## src/rtl/fp_pkg.sv

```systemverilog
// fp_pkg: shared single-precision field widths, operand layout and divider states
package fp_pkg;
  localparam int EXP_W  = 8;
  localparam int MANT_W = 23;
  localparam int BIAS   = 127;
  typedef struct packed {
    logic              sign;
    logic [EXP_W-1:0]  exp;
    logic [MANT_W-1:0] frac;
  } fp32_t;
  typedef enum logic [2:0] {IDLE, LOAD, DIVIDE, NORM, DONE} div_state_t;
endpackage

```

## src/rtl/fp_mant_div.sv

```systemverilog
// fp_mant_div: restoring mantissa divider, one quotient bit per step, MANT_W+2 steps
module fp_mant_div
  import fp_pkg::*;
(
  input  logic              clk,
  input  logic              n_rst,
  input  logic              load,
  input  logic              step,
  input  logic [MANT_W:0]   dividend,
  input  logic [MANT_W:0]   divisor,
  output logic [MANT_W+1:0] quot,
  output logic              last
);
  logic [MANT_W+1:0] rem;
  logic [MANT_W:0]   dvs;
  logic [4:0]        cnt;
  logic              ge;
  assign ge   = rem >= {1'b0, dvs};
  assign last = cnt == 5'd0;
  // rem stays below 2*divisor, so the shifted-out MSB is always zero
  always_ff @(posedge clk or negedge n_rst)
    if (!n_rst) begin
      rem  <= '0;
      dvs  <= '0;
      cnt  <= '0;
      quot <= '0;
    end else if (load) begin
      rem  <= {1'b0, dividend};
      dvs  <= divisor;
      cnt  <= 5'(MANT_W + 1);
      quot <= '0;
    end else if (step) begin
      rem  <= (ge ? rem - {1'b0, dvs} : rem) << 1;
      quot <= {quot[MANT_W:0], ge};
      cnt  <= cnt - 5'd1;
    end
endmodule

```

## src/rtl/fp_divide.sv

```systemverilog
// fp_divide: iterative single-precision divider, round toward zero, denormals flushed
module fp_divide
  import fp_pkg::*;
(
  input  logic        clk,
  input  logic        n_rst,
  input  logic        div_start,
  input  logic [31:0] op1,
  input  logic [31:0] op2,
  output logic [31:0] div_result,
  output logic        div_done,
  output logic        div_overflow,
  output logic        div_by_zero
);
  div_state_t state, nxt;
  fp32_t a, b;
  logic              sgn, a_z, b_z, s_in, ld, st, last, ovf_p, dbz_p;
  logic signed [9:0] e, en;
  logic [31:0]       res_p;
  logic [MANT_W+1:0] q;
  logic [MANT_W-1:0] frac;
  assign a_z  = a.exp == '0;
  assign b_z  = b.exp == '0;
  assign s_in = a.sign ^ b.sign;
  fp_mant_div u_mant (
    .clk      (clk),
    .n_rst    (n_rst),
    .load     (ld),
    .step     (st),
    .dividend ({1'b1, a.frac}),
    .divisor  ({1'b1, b.frac}),
    .quot     (q),
    .last     (last)
  );
  always_ff @(posedge clk or negedge n_rst)
    if (!n_rst) state <= IDLE;
    else state <= nxt;
  always_comb
    nxt = state == IDLE   ? (div_start ? LOAD : IDLE) :
          state == LOAD   ? ((a_z | b_z) ? DONE : DIVIDE) :
          state == DIVIDE ? (last ? NORM : DIVIDE) :
          state == NORM   ? DONE : IDLE;
  always_comb begin
    ld = state == LOAD;
    st = state == DIVIDE;
  end
  // quotient lies in (0.5, 2): a clear top bit needs one left shift
  always_comb begin
    en   = q[MANT_W+1] ? e : e - 10'sd1;
    frac = q[MANT_W+1] ? q[MANT_W:1] : q[MANT_W-1:0];
  end
  always_ff @(posedge clk or negedge n_rst)
    if (!n_rst) begin
      a            <= '0;
      b            <= '0;
      sgn          <= 1'b0;
      e            <= '0;
      res_p        <= '0;
      ovf_p        <= 1'b0;
      dbz_p        <= 1'b0;
      div_result   <= '0;
      div_done     <= 1'b0;
      div_overflow <= 1'b0;
      div_by_zero  <= 1'b0;
    end else begin
      if (state == IDLE && div_start) begin
        a <= op1;
        b <= op2;
      end
      if (state == LOAD) begin
        sgn   <= s_in;
        e     <= 10'(a.exp) - 10'(b.exp) + 10'(BIAS);
        ovf_p <= 1'b0;
        dbz_p <= b_z;
        res_p <= b_z ? (a_z ? 32'h7FC0_0000 : {s_in, {EXP_W{1'b1}}, {MANT_W{1'b0}}}) : {s_in, 31'b0};
      end
      if (state == NORM) begin
        ovf_p <= en >= 10'sd255;
        res_p <= en >= 10'sd255 ? {sgn, {EXP_W{1'b1}}, {MANT_W{1'b0}}} :
                 en <= 10'sd0   ? {sgn, 31'b0} : {sgn, en[EXP_W-1:0], frac};
      end
      div_done <= state == DONE;
      if (state == DONE) begin
        div_result   <= res_p;
        div_overflow <= ovf_p;
        div_by_zero  <= dbz_p;
      end
    end
endmodule
```

## config.mk

```make
export PLATFORM = asap7
export DESIGN_NAME = fp_divide
export DESIGN_NICKNAME = d
export VERILOG_FILES = /design/src/rtl/fp_pkg.sv /design/src/rtl/fp_mant_div.sv /design/src/rtl/fp_divide.sv
export SDC_FILE = /design/constraint.sdc
export NUM_CORES = 1
export LEC_CHECK = 0
export BUFFER_PORTS_ARGS = -buffer_cell BUFx2_ASAP7_75t_R
export CAP_MARGIN = 25
export CORE_MARGIN = 1
export CORE_UTILIZATION = 60
export CORNER = TC
export CTS_BUF_LIST = BUFx8_ASAP7_75t_R
export DETAILED_ROUTE_END_ITERATION = 6
export HOLD_SLACK_MARGIN = 2.0
export PLACE_DENSITY = 0.86
export SLEW_MARGIN = 20
export SYNTH_ARGS = -nofsm -noshare
export SYNTH_HDL_FRONTEND = slang
export SYNTH_SLANG_ARGS = --single-unit
```

## constraint.sdc

```tcl
# times in ps, capacitances in fF
create_clock -name clk -period 860 [get_ports clk]
set_input_delay 43 -clock clk [delete_from_list [all_inputs] [get_ports clk]]
set_output_delay 43 -clock clk [all_outputs]
set_load 5 [all_outputs]
```

Yosys cells after proc, flatten, opt, wreduce, memory -nomap -nowiden:

Cells that the tools add are included.

* bits in registers: 226
* input bits: 67
* word-level logic and storage cells: 65

* bitwise logic cells: 2
* $lt $le $gt $ge: 3
* equality and inequality tests: 4
* multiplexer cells: 24
* reduce and logical (&&, ||, !) cells: 7
* $add $sub $neg: 5

Operators by type and width (count)
* 32-bit two-way mux: 4
* 25-bit two-way mux: 4
* 31-bit two-way mux: 2
* 25-bit by 24-bit greater-or-equal comparator with 1-bit output: 1
* 24-bit two-way mux: 1
* 24-bit subtractor: 1
* 23-bit two-way mux: 1
* 8-bit zero test: 2
* 3-bit two-way mux: 5
* 9-bit by 8-bit adder with 10-bit output (second input constant): 1
* 10-bit by 9-bit greater-or-equal comparator with 1-bit output (second input constant): 1
* 10-bit by 1-bit less-or-equal comparator with 1-bit output (second input constant): 1
* 10-bit two-way mux: 1
* 5-bit two-way mux: 2
* 10-bit by 2-bit subtractor with 10-bit output (second input constant): 1
* 8-bit by 8-bit subtractor with 9-bit output: 1
* 3-bit by 2-bit == test with 1-bit output (second input constant): 2
* 5-bit zero test: 1
* 5-bit by 1-bit subtractor with 5-bit output (second input constant): 1
* 1-bit two-way mux: 4
* 2-bit nonzero test: 2
* 3-bit by 1-bit == test with 1-bit output (second input constant): 1
* 3-bit == test (second input constant): 1
* 3-bit zero test: 1
* 3 further kinds: 3

Depth between registers and ports, before layout:

Gate-level depths: netlist of the first run.

* depth in word-level cells: 6
* depth in mapped cells: 12
* depth with buffers taken out: 12

Hierarchy:

From an unflattened synthesis of the first run, not the netlist that was laid out.

* cells, all modules: 1340
* area total of the unflattened synthesis: 190.765 sq um

By module, submodules not included
* fp_divide: seq. area each 55.725 sq um, instances 1, cells an instance 747, area an instance 109.962 sq um
* fp_mant_div: seq. area each 29.947 sq um, instances 1, cells an instance 593, area an instance 80.802 sq um

Least setup slack after synthesis of the first run:

Ideal clock, no wire load.

* path type: flip-flop to flip-flop
* start point: reg u_mant.rem[0]
* end point: reg u_mant.rem[21]
* data required time: 852.2 ps
* setup time: 7.8 ps
* data arrival time: 396.7 ps
* setup slack: 455.5 ps
* path buffers: 0
* period minus slack after synthesis: 404.5 ps
* cell stages (with the launch flop): 12
* cell sequence: DFFASRHQNx1 AND2x2 FAx1 OR2x2 AO221x1 AND5x1 OA211x2 OA211x2 OR3x1 XNOR2x2 OR3x1 AO31x2

* longest elaborated chain between the ends: 4
* elaborated cells between the ends (all ways): 5

RTL lines
* start: declaration: RTL line fp_mant_div.sv:14 `logic [MANT_W+1:0] rem;`
* start signal: assignment: RTL line fp_mant_div.sv:28 `rem <= {1'b0, dividend};`
* start signal: assignment: RTL line fp_mant_div.sv:33 `rem <= (ge ? rem - {1'b0, dvs} : rem) << 1;`
* 24-bit subtractor / 25-bit by 24-bit greater-or-equal comparator with 1-bit output (equally long branches): RTL line fp_mant_div.sv:33, fp_mant_div.sv:18
* 24-bit two-way mux *: RTL line fp_mant_div.sv:33
* 25-bit two-way mux *: RTL line fp_mant_div.sv:32 `end else if (step) begin`
* 25-bit two-way mux *: RTL line fp_mant_div.sv:27 `end else if (load) begin`

Every way passes the cells marked *; elsewhere a longest branch is shown, timed or not. The select of a mux whose other input is x is not followed.
A chain may end at the register's enable or synchronous reset.

Worst setup path after layout of the first run:

* start point: reg u_mant.quot[24]
* end point: reg res_p[22]

* longest elaborated chain between the ends: 5
* elaborated cells between the ends (all ways): 7

RTL lines
* start: declaration: RTL line fp_mant_div.sv:11 `output logic [MANT_W+1:0] quot,`
* start signal: assignment: RTL line fp_mant_div.sv:34 `quot <= {quot[MANT_W:0], ge};`
* 10-bit two-way mux: RTL line fp_divide.sv:49 `en = q[MANT_W+1] ? e : e - 10'sd1;`
* 10-bit by 1-bit less-or-equal comparator with 1-bit output: RTL line fp_divide.sv:80 `en <= 10'sd0 ? {sgn, 31'b0} : {sgn, en[EXP_W-1:0], frac};`
* 31-bit two-way mux: RTL line fp_divide.sv:80
* 31-bit two-way mux *: RTL line fp_divide.sv:79 `res_p <= en >= 10'sd255 ? {sgn, {EXP_W{1'b1}}, {MANT_W{1'b0}}} :`
* 32-bit two-way mux *: RTL line fp_divide.sv:77 `if (state == NORM) begin`
* end signal: assignment: RTL line fp_divide.sv:75 `res_p <= b_z ? (a_z ? 32'h7FC0_0000 : {s_in, {EXP_W{1'b1}}, {MANT_W{1'b0}}}) : {s_in, 31'b0};`
* end signal: assignment: RTL line fp_divide.sv:79
* end: declaration: RTL line fp_divide.sv:19 `logic [31:0] res_p;`

Every way passes the cells marked *; elsewhere a longest branch is shown, timed or not.

==> run summary, run 1 <==
The chip width is 19.64 µm. The share of the Yosys chip area taken by registers is 0.4589. The number of warnings reported in the yosys synthesis log is 1. The via count of the first global-routing pass is 11680. The count of antenna-violating nets left after detailed routing is 0. In the synthesized netlist the dominant register cell turns out to be DFFASRHQNx1_ASAP7_75t_R. The final critical-path required period is 575.3 ps. DFFASRHQNx1_ASAP7_75t_R takes more of the synthesized area than any other cell. The count of nets after finishing is 1715.

The number of buffers added on ports came out at 101. The share of the clock period used by the worst path after layout is 0.6689. The placed standard-cell area came out at 202.8 µm². Setup repair after global routing left no endpoint under its margin. The layout-stage area growth over the synthesis result is 17.41%. The flow ran to the end, and the final reports show no timing, DRC or antenna violations. The overall track demand over capacity in global routing came out at 0.1044. Measured on the finished design, the core utilization comes to 0.7094. The global-route wire length before repair came out at 5.507 mm. The root buffer cell is BUFx8_ASAP7_75t_R. The most critical setup path has its startpoint at u_mant.quot[24]$_DFFE_PN0P_. The detailed placer's ending HPWL is 2.230 mm. The region available for standard cell placement spans 309.0 µm².

The proportion of synthesized flip-flops having asynchronous set or reset is 1.000. The post-CTS clock slew at the launch and capture registers of the worst setup and hold paths came out at 15 ps. The maximum clock frequency came out at 1738 MHz. The total non-filler cell area in the finished layout came out at 219.2 µm². The deepest clock path buffer count came out at 3. The I/O pin count came out at 102.

The max-capacitance violation count came out at 0. The maximum fanout along the worst path came out at 30. After synthesis, the cell types taking the most area are DFFASRHQNx1_ASAP7_75t_R (46%), AO21x1_ASAP7_75t_R (6.0%), OAI22x1_ASAP7_75t_R (5.6%), OA21x2_ASAP7_75t_R (4.3%), NAND2x1_ASAP7_75t_R (4.1%). After detailed routing, the number of remaining DRC violations is 0.

The worst setup path is captured at a register. The total overflow reported by the global router came out at 0. The leakage power figure came out at 143.8 nW. The clock tree skew after final layout came out at 5.337 ps. For the worst flop-to-flop path, the logic depth is 9. The min-delay analysis places its worst path in the category input pin to async pin.

The headroom to the max-slew limit is 0.2420. The total die area came out at 385.7 µm². The critical path ends at res_p[22]$_DFFE_PN0P_. The setup-violating endpoint count in the final report is 0.

Using the TritonRoute via totals, the vias-per-cell ratio works out to 7.077. The worst hold-check slack came out at 11.92 ps. The final sum of negative setup slack came out at 0 ps. Across all register-to-register paths, the minimum setup slack is 285 ps. The routed design has 3.314 mm of wire. The worst register-to-register path begins at u_mant.quot[24]$_DFFE_PN0P_.

The post-synthesis cell count is 1223. The fill cell total of the finished layout came out at 1438. After floorplanning, the core was divided into 65 placement rows. After the first detailed-routing iteration, the DRC count stood at 376.

The global placer's final weighted congestion is 0.5562. The via count came out at 12670. The worst path meets setup with 284.7 ps of slack. The first-pass iteration count of the detailed router came out at 4. Data on the critical path is required at its endpoint by 936 ps. The TritonCTS clock tree is built.

The top cell type's share of synthesized area is 0.4589. In the final layout, the share of cells above drive strength 1 is 0.3380. The latest clock arrival within the worst-skew pair came out at 83 ps. The pin count of the biggest net entering global routing is 116. The floorplan die height came out at 19.64 µm. The detail-routed net length per standard cell is 1.851 µm. The critical path is of the register to register type.

The initial utilization of the core area, before any placement, comes to 0.6042. The number of slew-limit violations in the final report is 0. The power density normalized to cell area is 9074 nW/µm². The number of distinct library cells after synthesis is 45. Clock tree synthesis found a total of 226 sinks. The type of element launching the critical path is a register.

CTS built an H-tree with a depth of 1. Timing analysis after detailed placement gives a worst setup slack of 287.6 ps. The total of cells resized after clock tree synthesis came out at 0. The number of antenna diodes in the final layout is 0. After synthesis the netlist holds a flip-flop and latch count of 226.

The final number of hold-violating endpoints came out at 0. For the pin with the worst max-slew slack, the measured transition is 242.6 ps. The end of the worst register-to-register path is res_p[22]$_DFFE_PN0P_.

At the worst endpoint, the arrival time is 651 ps. The cell area after synthesis came out at 186.7 µm². The synthesized area per cell is 0.1526 µm². The worst IR drop on VDD is 3487 µV. Counting the buffers created by CTS gives 27.
==> layout make-up <==
type,instances,area [µm²],area share
inverter,101,4.418,0.02016
timing repair buffer,244,18.60,0.08488
tie,226,9.885,0.04510
tap,130,3.791,0.01730
clock inverter,11,0.5832,0.002661
multi-input combinational,821,90.80,0.4143
sequential,226,85.67,0.3909
clock buffer,31,5.424,0.02475
==> power breakdown <==
part	total, mW	internal (mW)	switching, mW
Combinational	1.12	0.564	0.556
Clock	0.231	0.125	0.106
Sequential	0.638	0.478	0.159
==> worst max-delay path, cell delays in order, from the launching register on <==
cell                     delay, ps
DFFASRHQNx1_ASAP7_75t_R        138
AND5x1_ASAP7_75t_R              72
AND4x1_ASAP7_75t_R              47
NAND3x1_ASAP7_75t_R             18
XOR2x2_ASAP7_75t_R              41
NOR3x1_ASAP7_75t_R              21
OA31x2_ASAP7_75t_R              49
NAND2x1_ASAP7_75t_R            107
OA211x2_ASAP7_75t_R             62
AOI21x1_ASAP7_75t_R             10
==> state kept, by name, summed over array words and instances (netlist names) <==
register and count:
u_mant.cnt 5, sgn 1, div_result 32, res_p 32, u_mant.dvs 24, div_by_zero 1
u_mant.rem 25, ovf_p 1, dbz_p 1, a 32, u_mant.quot 25, div_overflow 1
b 32, state 3, div_done 1, e 10
==> timing repair <==
item | CTS | global route
setup buffers | 0 | 0
endpoints found under the hold margin | 175 | 42
hold buffers | 131 | 1
==> logic make-up (layout without fill, tap and decap cells) <==
family          Yosys count  after routing  synth area share
compound gates          385            385            0.2427
simple gates            352            352            0.1717
flops                   226            226            0.4589
buf+inv                 175            387           0.05444
xor+xnor                 74             74           0.06451
fa+ha+maj                10             10          0.007420
other cells               1            226         0.0002343
==> worst min path at each step <==
stage          slack, ps                     to             startpoint  cells after the start
6_report              12  res_p[17]$_DFFE_PN0P_                  n_rst                      4
5_1_grt                9      b[11]$_DFFE_PN0P_                op2[11]                      4
3_5_place_dp          59   res_p[5]$_DFFE_PN0P_   res_p[5]$_DFFE_PN0P_                      1
4_1_cts               10      b[28]$_DFFE_PN0P_                op2[28]                      4
3_3_place_gp          59  res_p[21]$_DFFE_PN0P_  res_p[21]$_DFFE_PN0P_                      1
2_1_floorplan         22       a[0]$_DFFE_PN0P_                  n_rst                      0
==> cell usage in the layout, fill, tap and decap left out, types with 9 or more instances in the layout <==
cell type | Yosys | final
MAJx2_ASAP7_75t_R | 9 | 9
OR2x2_ASAP7_75t_R | 12 | 12
OA21x2_ASAP7_75t_R | 79 | 79
OA211x2_ASAP7_75t_R | 16 | 16
OAI21x1_ASAP7_75t_R | 12 | 12
NAND2x1_ASAP7_75t_R | 88 | 88
DFFASRHQNx1_ASAP7_75t_R | 226 | 226
BUFx8_ASAP7_75t_R | 0 | 31
AND4x1_ASAP7_75t_R | 16 | 16
OR4x1_ASAP7_75t_R | 14 | 14
AOI21x1_ASAP7_75t_R | 24 | 24
OR3x1_ASAP7_75t_R | 22 | 22
OAI22x1_ASAP7_75t_R | 72 | 72
AND2x2_ASAP7_75t_R | 82 | 82
INVx1_ASAP7_75t_R | 101 | 109
XNOR2x1_ASAP7_75t_R | 12 | 12
TIEHIx1_ASAP7_75t_R | 1 | 226
NOR2x1_ASAP7_75t_R | 79 | 79
BUFx2_ASAP7_75t_R | 68 | 232
XNOR2x2_ASAP7_75t_R | 44 | 44
XOR2x2_ASAP7_75t_R | 18 | 18
AND3x1_ASAP7_75t_R | 24 | 24
AO31x2_ASAP7_75t_R | 10 | 10
AO21x1_ASAP7_75t_R | 127 | 127
==> metal layers <==
| metal | vias to the layer above | global-route usage | routed length [µm] |
|---|---|---|---|
| M1 | 4792 | - | - |
| M2 | 7045 | 0.2424 | 1159 |
| M3 | 757 | 0.2269 | 1742 |
| M4 | 74 | 0.02201 | 338 |
| M5 | 0 | 0.01654 | 74 |
| M6 | 0 | 0 | 0 |
| M7 | - | 0 | 0 |
==> cell usage after synthesis, types with 2 or more instances <==
library cell and count:
DFFASRHQNx1_ASAP7_75t_R 226, AO21x1_ASAP7_75t_R 127, INVx1_ASAP7_75t_R 101, NAND2x1_ASAP7_75t_R 88
AND2x2_ASAP7_75t_R 82, NOR2x1_ASAP7_75t_R 79, OA21x2_ASAP7_75t_R 79, OAI22x1_ASAP7_75t_R 72
BUFx2_ASAP7_75t_R 68, XNOR2x2_ASAP7_75t_R 44, AND3x1_ASAP7_75t_R 24, AOI21x1_ASAP7_75t_R 24
OR3x1_ASAP7_75t_R 22, XOR2x2_ASAP7_75t_R 18, AND4x1_ASAP7_75t_R 16, OA211x2_ASAP7_75t_R 16
OR4x1_ASAP7_75t_R 14, OAI21x1_ASAP7_75t_R 12, OR2x2_ASAP7_75t_R 12, XNOR2x1_ASAP7_75t_R 12
AO31x2_ASAP7_75t_R 10, MAJx2_ASAP7_75t_R 9, AO221x1_ASAP7_75t_R 8, AOI211x1_ASAP7_75t_R 7
AND5x1_ASAP7_75t_R 6, AO22x1_ASAP7_75t_R 6, AO32x1_ASAP7_75t_R 6, NAND3x1_ASAP7_75t_R 6
OA31x2_ASAP7_75t_R 6, AOI22x1_ASAP7_75t_R 5, BUFx3_ASAP7_75t_R 3, AOI221x1_ASAP7_75t_R 2
==> stage by stage <==
| step | cells | power, mW |
|---|---|---|
| 2_1_floorplan | 1448 | 1.633 |
| 4_1_cts | 1786 | 1.978 |
| 5_1_grt | 1790 | 2.057 |
| 3_3_place_gp | 1613 | 1.719 |
| 3_5_place_dp | 1613 | 1.738 |
| 6_report | 1790 | 1.989 |
Note: power is estimated with default switching activity, not from simulation.
==> run 2: changes to the inputs <==
clock period = 590 ps   (was 860 ps; I/O delays follow)
==> run 2 against run 1 <==
Compared with the run above:
- flip-flop and latch count unchanged
- largest power group unchanged
- highest routed layer unchanged
- wire length up 4.6%
- clock skew up 2.3 ps
- hold slack worse by 5.9 ps
==> run summary, run 2 (synthesized netlist as in run 1, its figures left out) <==
The worst IR drop on VDD is 4248 µV (+22%). The switching power summed over all nets is 1.228 mW (+49%). The placed standard-cell area came out at 203.4 µm² (+0.30%). The cell-internal power is 1.768 mW (+51%).

The TritonCTS clock tree is built. The cell row count is 65 (unchanged). The worst hold-check slack came out at 6.024 ps (-5.892 ps).

The deepest clock path buffer count is 3 (unchanged). The number of clock sinks seen by CTS is 226 (unchanged). The headroom to the max-slew limit was 0.3323 (+0.09035).

The setup-violating endpoint count in the final report is 0 (unchanged). On the critical path the largest part of the delay comes from compound AO/OA/AOI/OAI gates. The run finished with clean final reports.

The leading cell type in the layout, fill and taps excluded is BUFx2_ASAP7_75t_R. The total non-filler cell area in the finished layout came out at 225.0 µm² (+2.7%). The number of instances in the placed design came out at 1616 (+0.19%). The pin count of the biggest net entering global routing came out at 185 (+59%). The clock tree skew after final layout came out at 7.588 ps (+2.251 ps).

The worst setup path is launched from a register. The total of cells resized after clock tree synthesis is 0 (unchanged). The final critical-path required period came out at 467.9 ps (-107.4 ps). The total overflow reported by the global router is 0 (unchanged). The type of the tightest min-delay check is input pin to async pin. The power density normalized to cell area came out at 13320 nW/µm² (+47%). The worst endpoint required time came to 665 ps (-271 ps). The global placer's final weighted congestion came out at 0.5601 (+0.70%). The largest individual stage delay along the critical path comes from the cell DFFASRHQNx1_ASAP7_75t_R. The max-capacitance violation count is 0 (unchanged).

The worst setup path is of the register to register kind. Traced cell by cell, the critical path runs through XNOR2x1 > AND4x1 > OA31x2 > OR2x2 > AO21x2 > AO221x1 > NOR2x2 > OR4x1 > AO32x1. The via count is 13050 (+3.0%).

In the layout the commonest cells are BUFx2_ASAP7_75t_R (296), DFFASRHQNx1_ASAP7_75t_R (226), TIEHIx1_ASAP7_75t_R (226), AO21x1_ASAP7_75t_R (127), INVx1_ASAP7_75t_R (110). The root buffer cell is BUFx8_ASAP7_75t_R. The overall track demand over capacity in global routing came out at 0.1098 (+0.005448). The worst setup slack after layout is 122.1 ps (-162.6 ps).

The worst setup path is captured at a register. Setup repair after global routing left no endpoint under its margin. The first-pass iteration count of the detailed router came out at 4 (unchanged). The proportion of power drawn by the clock network came out at 0.117 (about the same). The total wire length after detailed routing is 3.466 mm (+4.6%). The via count of the first global-routing pass is 12130 (+3.8%). The remaining design rule violation count is 0 (unchanged). The number of slew-limit violations in the final report is 0 (unchanged).

The layout-stage area growth over the synthesis result is 20.54%. The number of buffers added on ports is 101 (unchanged). The share of final-layout standard cells stronger than drive strength 1 is 0.3649 (+0.02694). The leakage power figure is 150.3 nW (+4.6%). The number of buffers inserted during clock tree synthesis is 27 (unchanged). The post-CTS clock slew at the launch and capture registers of the worst setup and hold paths came to 15 ps (about the same). The number of cells in the finished layout apart from fillers came out at 1862 (+4.0%). The maximum fanout along the worst path came to 16 (-47%). The part of the power in combinational logic is 0.574 (+0.011). The I/O pin count came out at 102 (unchanged). The number of buffers and inverters on the critical path is 0 (unchanged). The total core area is 309.0 µm² (unchanged). The worst-margin pin slew is 213.6 ps (-28.91 ps). The share of the clock period used by the worst path after layout came out at 0.7930 (+0.1241). The detailed placer's ending HPWL came out at 2.222 mm (-0.35%).

The fill cell total of the finished layout came out at 1384 (-3.8%). The latest clock arrival within the worst-skew pair came out at 85 ps (+2 ps). The switching power as a share of total power is 0.4098 (-0.003239). The total die area was 385.7 µm² (unchanged). The effective utilization at floorplan is 0.6042 (unchanged).

The count of inserted antenna diode cells came to 0 (unchanged). The maximum clock frequency is 2137 MHz (+23%). The stage delay of the slowest cell on the critical path came out at 84 ps (-54 ps). The arrival time of the worst setup path came out at 543 ps (-108 ps). The fraction of power consumed by sequential logic came out at 0.310 (-0.011).

The final standard cell utilization of the core came out at 0.7284 (+0.01892). The DRC violation total after the first TritonRoute iteration is 351 (-6.6%). The detail-routed net length per standard cell came out at 1.861 µm (+0.54%). The final sum of negative setup slack was 0 ps (unchanged).

The final number of hold-violating endpoints is 0 (unchanged). The chip width came to 19.64 µm (unchanged). The H-tree depth is 1 (unchanged). The floorplan die height came to 19.64 µm (unchanged).

The count of nets after finishing is 1781 (+3.8%). The count of antenna-violating nets left after detailed routing is 0 (unchanged). The worst slack after detailed placement is 130.5 ps (-157.1 ps).

The total power after layout was 2.996 mW (+51%). The via density per instance is 7.010 (-0.95%). The global-route wire length before repair came out at 5.750 mm (+4.4%).
## run 2: timing repair
action	in CTS	in global routing
setup buffers	0	0
hold buffers	195	1
endpoints found under the hold margin	106	24
## run 2: cell type report
| class | instances | area [µm²] | area share |
|---|---|---|---|
| Inverter | 101 | 4.418 | 0.01963 |
| Timing Repair Buffer | 310 | 24.03 | 0.1068 |
| Clock buffer | 32 | 5.599 | 0.02488 |
| Tie cell | 226 | 9.885 | 0.04393 |
| Multi-Input combinational cell | 821 | 90.80 | 0.4035 |
| Tap cell | 130 | 3.791 | 0.01685 |
| Clock inverter | 16 | 0.8311 | 0.003693 |
| Sequential cell | 226 | 85.67 | 0.3807 |
## run 2: layer usage
metal / GRT usage / part of all wire / wire (µm)
M7: 0 / 0 / 0
M6: 0 / 0 / 0
M5: 0.01738 / 0.022 / 76
M4: 0.02344 / 0.11 / 388
M3: 0.2413 / 0.53 / 1827
M2: 0.2512 / 0.34 / 1174
## run 2: final timing paths
kind / startpoint / endpoint / slack (ps) / cells after the start
worst max-delay path: u_mant.rem[5]$_DFFE_PN0P_ / u_mant.rem[24]$_DFFE_PN0P_ / 122 / 9
worst min-delay path: n_rst / div_result[28]$_DFFE_PN0P_ / 6 / 5
worst max register to register: u_mant.rem[5]$_DFFE_PN0P_ / u_mant.rem[24]$_DFFE_PN0P_ / 122 / 9
worst min register to register: res_p[14]$_DFFE_PN0P_ / res_p[14]$_DFFE_PN0P_ / 58 / 1
max in group asynchronous: n_rst / u_mant.dvs[6]$_DFFE_PN0P_ / 486 / 6
min in group clk: op2[9] / b[9]$_DFFE_PN0P_ / 16 / 5
## run 2: worst register-to-register path: cells and delay by family (launching register included)
kind | cells | stage delay (ps)
AO/OA/AOI/OAI | 4 | 174
XOR/XNOR | 1 | 37
flip-flops | 1 | 84
AND/OR/NAND/NOR | 4 | 166
## run 2: power by group through the flow
stage          sequential (mW)  clock, mW  combinational (mW)
2_1_floorplan            0.875          0                1.51
3_3_place_gp             0.928          0                1.58
3_5_place_dp             0.933          0                1.61
4_1_cts                  0.925      0.350                1.70
5_1_grt                  0.941      0.367                1.79
6_report                 0.928      0.349                1.72
